### config.mk
export PLATFORM = asap7
export DESIGN_NAME = cacheline_adapter_flat
export DESIGN_NICKNAME = d
export VERILOG_FILES = /design/src/rtl/cacheline_adapter_if.sv /design/src/rtl/cacheline_adapter.sv /design/src/flat_wrapper.sv
export SDC_FILE = /design/constraint.sdc
export NUM_CORES = 1
export LEC_CHECK = 0
export BUFFER_PORTS_ARGS = -buffer_cell BUFx2_ASAP7_75t_R
export CORE_ASPECT_RATIO = 0.8
export CORE_MARGIN = 0.75
export CORE_UTILIZATION = 48
export CORNER = BC
export DETAILED_ROUTE_END_ITERATION = 7
export PLACE_DENSITY = 0.77
export SLEW_MARGIN = 20
export SYNTH_ARGS = -nofsm -noshare
export SYNTH_HDL_FRONTEND = slang
export SYNTH_SLANG_ARGS = --single-unit
### constraint.sdc
# times in ps, capacitances in fF
create_clock -name clk -period 616 [get_ports clk]
set_clock_uncertainty 10 [all_clocks]
set_input_delay 92.4 -clock clk [delete_from_list [all_inputs] [get_ports clk]]
set_output_delay 92.4 -clock clk [all_outputs]
set_load 2 [all_outputs]
### src/rtl/cacheline_adapter_if.sv
// Bundle of the cache-side line port (dfp_*) and the 64-bit burst memory port (bmem_*).
// The adapter connects through the slave modport; the controller/memory environment uses master.
interface cacheline_adapter_if #(
    parameter int LINE_WIDTH = 256,
    parameter int BEAT_WIDTH = 64,
    parameter int ADDR_WIDTH = 32
);
    logic [ADDR_WIDTH-1:0] dfp_addr;
    logic                  dfp_read;
    logic                  dfp_write;
    logic [LINE_WIDTH-1:0] dfp_wdata;
    logic [LINE_WIDTH-1:0] dfp_rdata;
    logic                  dfp_resp;

    logic [ADDR_WIDTH-1:0] bmem_addr;
    logic                  bmem_read;
    logic                  bmem_write;
    logic [BEAT_WIDTH-1:0] bmem_wdata;
    logic                  bmem_ready;
    logic [BEAT_WIDTH-1:0] bmem_rdata;
    logic                  bmem_rvalid;

    modport slave (
        input  dfp_addr, dfp_read, dfp_write, dfp_wdata,
        output dfp_rdata, dfp_resp,
        output bmem_addr, bmem_read, bmem_write, bmem_wdata,
        input  bmem_ready, bmem_rdata, bmem_rvalid
    );

    modport master (
        output dfp_addr, dfp_read, dfp_write, dfp_wdata,
        input  dfp_rdata, dfp_resp,
        input  bmem_addr, bmem_read, bmem_write, bmem_wdata,
        output bmem_ready, bmem_rdata, bmem_rvalid
    );
endinterface

### src/rtl/cacheline_adapter.sv
// Converts whole-line cache requests into 4-beat bursts on the memory port:
// writebacks are serialized beat by beat, fetches are reassembled into one line.
module cacheline_adapter #(
    parameter int LINE_WIDTH = 256,
    parameter int BEAT_WIDTH = 64,
    parameter int ADDR_WIDTH = 32
) (
    input  logic               clk,
    input  logic               rst,
    cacheline_adapter_if.slave bus
);
    localparam int BEATS = LINE_WIDTH / BEAT_WIDTH;
    localparam int CNT_W = (BEATS > 1) ? $clog2(BEATS) : 1;
    localparam logic [CNT_W-1:0]      LAST_BEAT   = CNT_W'(BEATS - 1);
    localparam logic [ADDR_WIDTH-1:0] OFFSET_MASK = ADDR_WIDTH'(LINE_WIDTH / 8 - 1);

    typedef enum logic [2:0] {
        LINE_IDLE,
        WAIT,
        SERIALIZE,
        DESERIALIZE,
        DESERIALIZE_DONE
    } cacheline_state_t;

    cacheline_state_t state, state_next;
    logic [CNT_W-1:0] cnt, cnt_next;
    logic             op_write;
    logic [ADDR_WIDTH-1:0]            addr_q;
    logic [BEATS-1:0][BEAT_WIDTH-1:0] wdata_q;
    logic [BEATS-1:0][BEAT_WIDTH-1:0] rdata_q;

    logic req_take;
    logic beat_store;

    function automatic logic [ADDR_WIDTH-1:0] line_align(input logic [ADDR_WIDTH-1:0] a);
        return a & ~OFFSET_MASK;
    endfunction

    // Requests are only looked at in LINE_IDLE, so a request still held during
    // the response cycle can never start a second burst.
    assign req_take   = (state == LINE_IDLE) && (bus.dfp_write || bus.dfp_read);
    assign beat_store = (state == DESERIALIZE) && bus.bmem_rvalid;

    always_comb begin
        state_next = state;
        cnt_next   = cnt;
        unique case (state)
            LINE_IDLE: begin
                if (req_take) begin
                    state_next = WAIT;
                    cnt_next   = '0;
                end
            end
            WAIT: begin
                if (bus.bmem_ready) begin
                    if (op_write) begin
                        state_next = SERIALIZE;
                        cnt_next   = CNT_W'(1);
                    end else begin
                        state_next = DESERIALIZE;
                    end
                end
            end
            SERIALIZE: begin
                if (bus.bmem_ready) begin
                    if (cnt == LAST_BEAT) state_next = DESERIALIZE_DONE;
                    cnt_next = cnt + 1'b1;
                end
            end
            DESERIALIZE: begin
                if (bus.bmem_rvalid) begin
                    if (cnt == LAST_BEAT) state_next = DESERIALIZE_DONE;
                    cnt_next = cnt + 1'b1;
                end
            end
            DESERIALIZE_DONE: state_next = LINE_IDLE;
            default:          state_next = LINE_IDLE;
        endcase
    end

    always_ff @(posedge clk or posedge rst) begin
        if (rst) begin
            state    <= LINE_IDLE;
            cnt      <= '0;
            op_write <= 1'b0;
            addr_q   <= '0;
            rdata_q  <= '0;
        end else begin
            state <= state_next;
            cnt   <= cnt_next;
            if (req_take) begin
                op_write <= bus.dfp_write;
                addr_q   <= line_align(bus.dfp_addr);
            end
            if (beat_store) rdata_q[cnt] <= bus.bmem_rdata;
        end
    end

    // Writeback line is pure data; bmem_wdata is gated so its contents are never visible idle.
    always_ff @(posedge clk) begin
        if ((state == LINE_IDLE) && bus.dfp_write) wdata_q <= bus.dfp_wdata;
    end

    always_comb begin
        bus.bmem_read  = 1'b0;
        bus.bmem_write = 1'b0;
        bus.bmem_wdata = '0;
        if ((state == WAIT) || (state == SERIALIZE)) begin
            if (op_write) begin
                bus.bmem_write = 1'b1;
                bus.bmem_wdata = wdata_q[cnt];
            end else begin
                bus.bmem_read = (state == WAIT);
            end
        end
    end

    assign bus.bmem_addr = addr_q;
    assign bus.dfp_rdata = rdata_q;
    assign bus.dfp_resp  = (state == DESERIALIZE_DONE);
endmodule

### src/flat_wrapper.sv
// flat-port wrapper written by rule: the top's interface ports become plain ports
module cacheline_adapter_flat 
#(
    parameter int LINE_WIDTH = 256,
    parameter int BEAT_WIDTH = 64,
    parameter int ADDR_WIDTH = 32
)
  (clk, rst, bus_dfp_addr, bus_dfp_read, bus_dfp_write, bus_dfp_wdata, bus_dfp_rdata, bus_dfp_resp, bus_bmem_addr, bus_bmem_read, bus_bmem_write, bus_bmem_wdata, bus_bmem_ready, bus_bmem_rdata, bus_bmem_rvalid);
  cacheline_adapter_if #(.LINE_WIDTH(LINE_WIDTH), .BEAT_WIDTH(BEAT_WIDTH), .ADDR_WIDTH(ADDR_WIDTH)) bus_i ();
  input  logic clk;
  input  logic rst;
  input wire logic [$bits(bus_i.dfp_addr)-1:0] bus_dfp_addr;
  input wire logic [$bits(bus_i.dfp_read)-1:0] bus_dfp_read;
  input wire logic [$bits(bus_i.dfp_write)-1:0] bus_dfp_write;
  input wire logic [$bits(bus_i.dfp_wdata)-1:0] bus_dfp_wdata;
  output wire logic [$bits(bus_i.dfp_rdata)-1:0] bus_dfp_rdata;
  output wire logic [$bits(bus_i.dfp_resp)-1:0] bus_dfp_resp;
  output wire logic [$bits(bus_i.bmem_addr)-1:0] bus_bmem_addr;
  output wire logic [$bits(bus_i.bmem_read)-1:0] bus_bmem_read;
  output wire logic [$bits(bus_i.bmem_write)-1:0] bus_bmem_write;
  output wire logic [$bits(bus_i.bmem_wdata)-1:0] bus_bmem_wdata;
  input wire logic [$bits(bus_i.bmem_ready)-1:0] bus_bmem_ready;
  input wire logic [$bits(bus_i.bmem_rdata)-1:0] bus_bmem_rdata;
  input wire logic [$bits(bus_i.bmem_rvalid)-1:0] bus_bmem_rvalid;
  assign bus_i.dfp_addr = bus_dfp_addr;
  assign bus_i.dfp_read = bus_dfp_read;
  assign bus_i.dfp_write = bus_dfp_write;
  assign bus_i.dfp_wdata = bus_dfp_wdata;
  assign bus_dfp_rdata = bus_i.dfp_rdata;
  assign bus_dfp_resp = bus_i.dfp_resp;
  assign bus_bmem_addr = bus_i.bmem_addr;
  assign bus_bmem_read = bus_i.bmem_read;
  assign bus_bmem_write = bus_i.bmem_write;
  assign bus_bmem_wdata = bus_i.bmem_wdata;
  assign bus_i.bmem_ready = bus_bmem_ready;
  assign bus_i.bmem_rdata = bus_bmem_rdata;
  assign bus_i.bmem_rvalid = bus_bmem_rvalid;
  cacheline_adapter #(.LINE_WIDTH(LINE_WIDTH), .BEAT_WIDTH(BEAT_WIDTH), .ADDR_WIDTH(ADDR_WIDTH)) u_core (.clk(clk), .rst(rst), .bus(bus_i));
endmodule
==> results of run 1 <==
## report_power, final
part | total [uW] | leakage [uW] | switching [uW] | internal, uW
clock | 965 | 0.0111 | 475 | 491
sequential | 2970 | 0.0757 | 517 | 2450
combinational | 3320 | 0.145 | 1520 | 1800
## layout make-up
type | count | share of cell area [%]
Tie cell | 294 | 3.03
Clock inverter | 10 | 0.377
Sequential cell | 545 | 43.4
Timing Repair Buffer | 735 | 13.2
Clock buffer | 38 | 2.45
Tap cell | 223 | 1.53
Multi-Input combinational cell | 1433 | 31.7
Inverter | 421 | 4.35
## cells by family (layout without fill, tap and decap cells)
kind of cell / count (synthesis) / after routing / synth area share, %
xor+xnor: 1 / 1 / 0.0454
flops: 545 / 545 / 52.1
compound gates: 739 / 739 / 20.8
buf+inv: 598 / 1204 / 9.75
other cells: 2 / 294 / 0.0248
simple gates: 693 / 693 / 17.2
## cells in the mapped netlist, drive strengths merged, types with 2 or more instances
library cell,instances
OR2,2
AOI21,2
BUF,177
OR4,3
DFFASRHQN,289
INV,421
AND4,5
NOR2,260
OA211,130
DFFHQN,256
NAND2,414
OA21,348
OR3,7
AO21,259
## flip-flops by register name, indices dropped and copies added, names as in the netlist
name,flops
u_core.bus.bmem_addr,27
u_core.bus.dfp_rdata,256
u_core.cnt,2
u_core.op_write,1
u_core.state,3
u_core.wdata_q,256
## worst min-delay path by stage
stage                                                  endpoint
after floorplan           u_core.bus.dfp_rdata[128]$_DFFE_PP0P_
after global routing              u_core.wdata_q[230]$_DFFE_PP_
final                             u_core.wdata_q[230]$_DFFE_PP_
after detailed placement  u_core.bus.dfp_rdata[177]$_DFFE_PP0P_
after global placement    u_core.bus.dfp_rdata[114]$_DFFE_PP0P_
after CTS                         u_core.wdata_q[244]$_DFFE_PP_
## critical path: stages, from the launching register on
cell                     delay [ps]
DFFASRHQNx1_ASAP7_75t_R          84
INVx1_ASAP7_75t_R                12
BUFx3_ASAP7_75t_R                27
OA211x2_ASAP7_75t_R              73
OA21x2_ASAP7_75t_R               20
BUFx2_ASAP7_75t_R                18
## layer usage
layer	global-route usage, %	routed length [um]
M2	25.5	2760
M3	21.1	3560
M4	5.80	1190
M5	6.62	827
M6	0.0693	5
M7	0	1
## through the flow
step           std cells  cell area [sq um]  worst slack [ps]  hold WS, ps  utilization (%)
2_1_floorplan       2870                366               242         36.6                -
4_1_cts             3693                423               156         9.72             58.1
3_3_place_gp        3645                411               230         37.6             56.5
5_1_grt             3699                425               124         9.83             58.4
6_report            3699                425               138         15.0             58.4
3_5_place_dp        3645                411               224         37.6             56.5
==> metrics.log, run 1 <==
[metrics] proportion of netlist area held by the largest area contributor: a little under a third
[metrics] top cells by area, synth: DFFASRHQNx1_ASAP7_75t_R 31%, DFFHQNx1_ASAP7_75t_R 21%, NAND2x1_ASAP7_75t_R 10%
[metrics] startpoint kind of the worst setup timing path: register
[metrics] number of global-route vias before repair: 22200
[metrics] overall power after layout: between 7000 and 8000 uW
[metrics] Hold Crit Depth: 2
[metrics] Critical Path Fanout Max: 65
[metrics] most frequent cells in the layout: 703 x BUFx2_ASAP7_75t_R, 420 x INVx1_ASAP7_75t_R, 414 x NAND2x1_ASAP7_75t_R, 348 x OA21x2_ASAP7_75t_R
[metrics] Mean Syn Cell Area: roughly 0.14 sq um
[metrics] buffer depth of the longest clock path: 3
[metrics] critical hold path startpoint: bus_dfp_wdata[230]
[metrics] most frequent standard cell in the layout excluding fill and tap cells: BUFx2_ASAP7_75t_R
[metrics] clock-pin slew on the worst setup and hold paths: approximately 18 ps
[metrics] worst min path class: input pin to register
[metrics] Worst-Skew Late Latency: around 76 ps
[metrics] prevailing post-synth register cell: DFFASRHQNx1_ASAP7_75t_R
[metrics] Post-CTS Setup Bufs: 0
[metrics] GRT Overall Usage: about an eighth
[metrics] sequential cell area: around 180 sq um
[metrics] final antenna-violating net count: 0
[metrics] critical path startpoint: u_core.cnt[1]$_DFFE_PP0P_
[metrics] number of detailed-routing iterations run before antenna repair: 4
[metrics] via-per-instance ratio: between 6 and 7
[metrics] GRT overflow: 0
[metrics] DR iter-0 viols: 754
[metrics] number of input and output port buffers inserted: 702
[metrics] CP endpoint kind: output port
[metrics] post-detailed-route wirelength per cell: 2.25 um
[metrics] remaining design rule violation count: 0
[metrics] outcome: complete, no violations
[metrics] Slew @ Worst Pin: approximately 270 ps
[metrics] sequential share of the synthesized area: ~52%
[metrics] count of vias placed by the detailed router: ~25000
[metrics] antenna diode count: 0
[metrics] number of buffers inserted for hold repair after clock tree synthesis: 0
[metrics] # IOs: a little over 700
[metrics] relative slew slack: about 16%
[metrics] Slew Limit Fails: 0
[metrics] depth of the CTS H-tree: 1
[metrics] die area: 820 sq um
[metrics] post-route minimum period: between 400 and 500 ps
[metrics] fmax: around 2100 MHz
[metrics] horizontal die dimension: between 30 and 40 um
[metrics] fraction of registers with async set/reset: a little over half
[metrics] capturing instance or port of the critical path: bus_bmem_wdata[50]
[metrics] area growth from synthesis to layout: 20.3%
[metrics] synthesized flop and latch total: approximately 550
[metrics] Resized cells post-CTS: 0
[metrics] instance count of the mapped netlist: between 2000 and 3000
[metrics] multi-input gate area in the final layout: 135 sq um
[metrics] largest net degree at the start of global routing: between 100 and 150
[metrics] unrepaired setup endpoints after global routing: no
[metrics] half-perimeter wire length of the detailed placement result: between 6 and 7 mm
[metrics] RD Place Congestion: ~0.59
[metrics] Critical R2R Capture: u_core.bus.dfp_rdata[190]$_DFFE_PP0P_
[metrics] Power Dens Cells: roughly 17000 nW/um^2
[metrics] total detailed-routing wirelength: 8.34 mm
[metrics] number of warnings issued by yosys: 1
[metrics] initial standard-cell utilization of the core: around 49%
[metrics] Synth Cell Area: about 350 sq um
[metrics] required time at the worst-slack endpoint: 514 ps
[metrics] number of standard-cell rows in the floorplan: 89
[metrics] Final Setup Violations: 0
[metrics] die span in y: roughly 26 um
[metrics] final net count: roughly 3800
[metrics] launch point of the worst reg-to-reg path: u_core.cnt[1]$_DFFE_PP0P_
[metrics] Netlist cell types: 24
[metrics] max cap viols: 0
[metrics] share of the cycle needed by the critical path after routing: between 70% and 80%
[metrics] Final Hold Vio Count: 0
[metrics] cell type with the highest aggregate area in the netlist: DFFASRHQNx1_ASAP7_75t_R
[metrics] sum of negative setup slack: 0 ps
[metrics] number of filler instances in the final layout: 3795
[metrics] TritonCTS clock tree: built
[metrics] Worst R2R Path Depth: 5
[metrics] clock sinks: 545
[metrics] share of final-layout standard cells stronger than drive strength 1: 36.6%
[metrics] worst IR drop on VDD: 4.47 mV
[metrics] setup slack of the most critical reg-to-reg path: approximately 200 ps
[metrics] Std-Cell Core Area: just over 700 sq um
[metrics] Crit path arrival time: around 380 ps
[metrics] critical setup path kind: register to output port
[metrics] CTS root buffer: BUFx8_ASAP7_75t_R
[metrics] wire length of the first global-routing pass: 12.3 mm
[metrics] leakage component of the power: approximately 0.23 uW
[metrics] number of buffers created by CTS: 27
Note: power is estimated with default switching activity, not from simulation.
==> run 2, diff against run 1 <==
- PLACE_DENSITY: 0.77 -> 0.74
- clock period: 616 -> 480 ps (I/O delays scaled with it)
==> metrics.log, run 2 (synthesis gave the netlist of run 1 again) <==
[metrics] outcome: complete, no violations
[metrics] wire length of the first global-routing pass: 13.0 mm
[metrics] max cap viols: 0
[metrics] sum of negative setup slack: 0 ps
[metrics] # IOs: roughly 710
[metrics] fraction of power consumed by sequential logic: between 40 and 50%
[metrics] WL M2: a little under 3 mm
[metrics] total detailed-routing wirelength: 8.60 mm
[metrics] area growth from synthesis to layout: 27.9%
[metrics] TritonCTS clock tree: built
[metrics] NetSw: approximately 3300 uW
[metrics] area of all placed cells without fillers: roughly 450 sq um
[metrics] Worst-Skew Late Latency: roughly 76 ps
[metrics] GRT overflow: 0
[metrics] critical setup path kind: register to output port
[metrics] via-per-instance ratio: roughly 6.6
[metrics] fmax: 2330 MHz
[metrics] remaining design rule violation count: 0
[metrics] Std-Cell Core Area: roughly 730 sq um
[metrics] share of the cycle needed by the critical path after routing: between 80 and 90%
[metrics] cell-internal power: a little over 6000 uW
[metrics] half-perimeter wire length of the detailed placement result: approximately 6.2 mm
[metrics] Placed Instance Area: 412 sq um
[metrics] sequential cell area: ~180 sq um
[metrics] clock-pin slew on the worst setup and hold paths: ~16 ps
[metrics] most frequent cells in the layout: 1056 x BUFx2_ASAP7_75t_R, 420 x INVx1_ASAP7_75t_R, 414 x NAND2x1_ASAP7_75t_R, 348 x OA21x2_ASAP7_75t_R
[metrics] die area: around 820 sq um
[metrics] buffer depth of the longest clock path: 3
[metrics] Final Hold Vio Count: 0
[metrics] multi-input gate area in the final layout: approximately 130 sq um
[metrics] clock sinks: 545
[metrics] worst IR drop on VDD: about 6.9 mV
[metrics] GRT Overall Usage: about 12%
[metrics] relative contribution of combinational cells to total power: between 40% and 50%
[metrics] Critical Path Fanout Max: between 80 and 90
[metrics] leakage component of the power: 0.248 uW
[metrics] post-route minimum period: about 430 ps
[metrics] kind of cell with the highest combined delay on the critical path: flip-flops
[metrics] routed length on M3: around 4.0 mm
[metrics] number of detailed-routing iterations run before antenna repair: 4
[metrics] number of filler instances in the final layout: roughly 3800
[metrics] CP Buf/Inv Count: 2
[metrics] DR iter-0 viols: around 560
[metrics] Crit path arrival time: roughly 350 ps
[metrics] most frequent standard cell in the layout excluding fill and tap cells: BUFx2_ASAP7_75t_R
[metrics] depth of the CTS H-tree: 1
[metrics] largest net degree at the start of global routing: about 110
[metrics] share of final-layout standard cells stronger than drive strength 1: 42.6%
[metrics] final net count: about 4200
[metrics] Slew @ Worst Pin: approximately 230 ps
[metrics] Final Setup Violations: 0
[metrics] Clk network pwr share: 14.0%
[metrics] number of standard-cell rows in the floorplan: 89
[metrics] antenna diode count: 0
[metrics] unrepaired setup endpoints after global routing: no
[metrics] Power Dens Cells: 20900 nW/um^2
[metrics] startpoint kind of the worst setup timing path: register
[metrics] relative slew slack: between 20% and 30%
[metrics] CP cell instances: BUFx6f > NAND2x1 > OA211x2 > OA21x2 > BUFx2
[metrics] max incr delay on CP: ~77 ps
[metrics] RD Place Congestion: approximately 0.59
[metrics] count of vias placed by the detailed router: roughly 27000
[metrics] wire length on M4: 1.04 mm
[metrics] horizontal die dimension: around 32 um
[metrics] worst min path class: input pin to register
[metrics] slowest stage cell on the critical path: DFFASRHQNx1_ASAP7_75t_R
[metrics] initial standard-cell utilization of the core: between 40% and 50%
[metrics] CTS root buffer: BUFx8_ASAP7_75t_R
[metrics] overall power after layout: 9450 uW
[metrics] CP endpoint kind: output port
[metrics] Final Util: between 60% and 70%
[metrics] post-detailed-route wirelength per cell: approximately 2.1 um
[metrics] number of buffers created by CTS: 28
[metrics] Post-CTS Setup Bufs: 0
[metrics] switching share of total power: 34.8%
[metrics] number of input and output port buffers inserted: 702
[metrics] required time at the worst-slack endpoint: 398 ps
[metrics] number of global-route vias before repair: 24500
[metrics] die span in y: between 20 and 30 um
[metrics] Slew Limit Fails: 0
[metrics] final antenna-violating net count: 0
-- run 2: cell count changes in the layout (fill, tap and decap cells not counted), sizes merged --
cell / delta
BUF: +362
INV: +5
-- run 2: what timing repair did --
item | 4_1_cts | 5_1_grt
resized for setup | 0 | 0
endpoints found under the hold margin | 488 | 14
setup endpoints to repair | 0 | 0
hold buffers | 347 | 6
-- run 2: final timing paths --
path | end | cells past startpoint | from | slack (ps)
setup / recovery | bus_bmem_wdata[21] | 5 | u_core.cnt[0]$_DFFE_PP0P_ | 52
hold reg to reg | u_core.bus.dfp_rdata[63]$_DFFE_PP0P_ | 2 | u_core.bus.dfp_rdata[63]$_DFFE_PP0P_ | 38
min in group asynchronous | u_core.bus.dfp_rdata[109]$_DFFE_PP0P_ | 2 | rst | 6
hold / removal | u_core.bus.dfp_rdata[244]$_DFFE_PP0P_ | 2 | bus_bmem_rdata[52] | 5
setup reg to reg | u_core.bus.dfp_rdata[153]$_DFFE_PP0P_ | 5 | u_core.cnt[0]$_DFFE_PP0P_ | 168
max in group asynchronous | u_core.bus.dfp_rdata[86]$_DFFE_PP0P_ | 3 | rst | 299
-- run 2: layout make-up --
type,count,area share (%)
tie,294,2.85
multi-input combinational,1433,29.8
clock buffer,37,2.45
clock inverter,15,0.465
sequential,545,40.8
tap,223,1.44
inverter,421,4.09
timing repair buffer,1098,18.1
-- run 2: layer usage --
layer	global-route usage, %	share of wire (%)	vias up
M7	0	0	-
M6	0.0539	0.058	14
M5	4.83	7.1	20
M4	4.40	12	571
M3	24.0	46	1798
M2	27.3	34	14000
M1	-	-	10200
-- run 2: metrics by stage --
stage	cells	setup slack [ps]	hold WS (ps)
after floorplan	2870	126	36.6
after global placement	3659	167	37.5
after detailed placement	3659	164	37.8
after CTS	4058	85.7	0.00727
after global routing	4066	48.2	0.944
final	4066	51.6	5.34
-- run 2: worst reg2reg max path: cells and delay by family, from the launching register on --
family                 cells  stage delay (ps)
AO/OA/AOI/OAI              1               18
AND/OR/NAND/NOR            2              108
buffers and inverters      2               84
flip-flops                 1               77
-- run 2: power groups by stage --
stage	logic (uW)	clock network, uW	registers, uW
after detailed placement	4210	0	3860
after global placement	4180	0	3850
after CTS	4290	1330	3810
after global routing	4510	1380	3860
after floorplan	3350	0	3800
final	4320	1320	3810
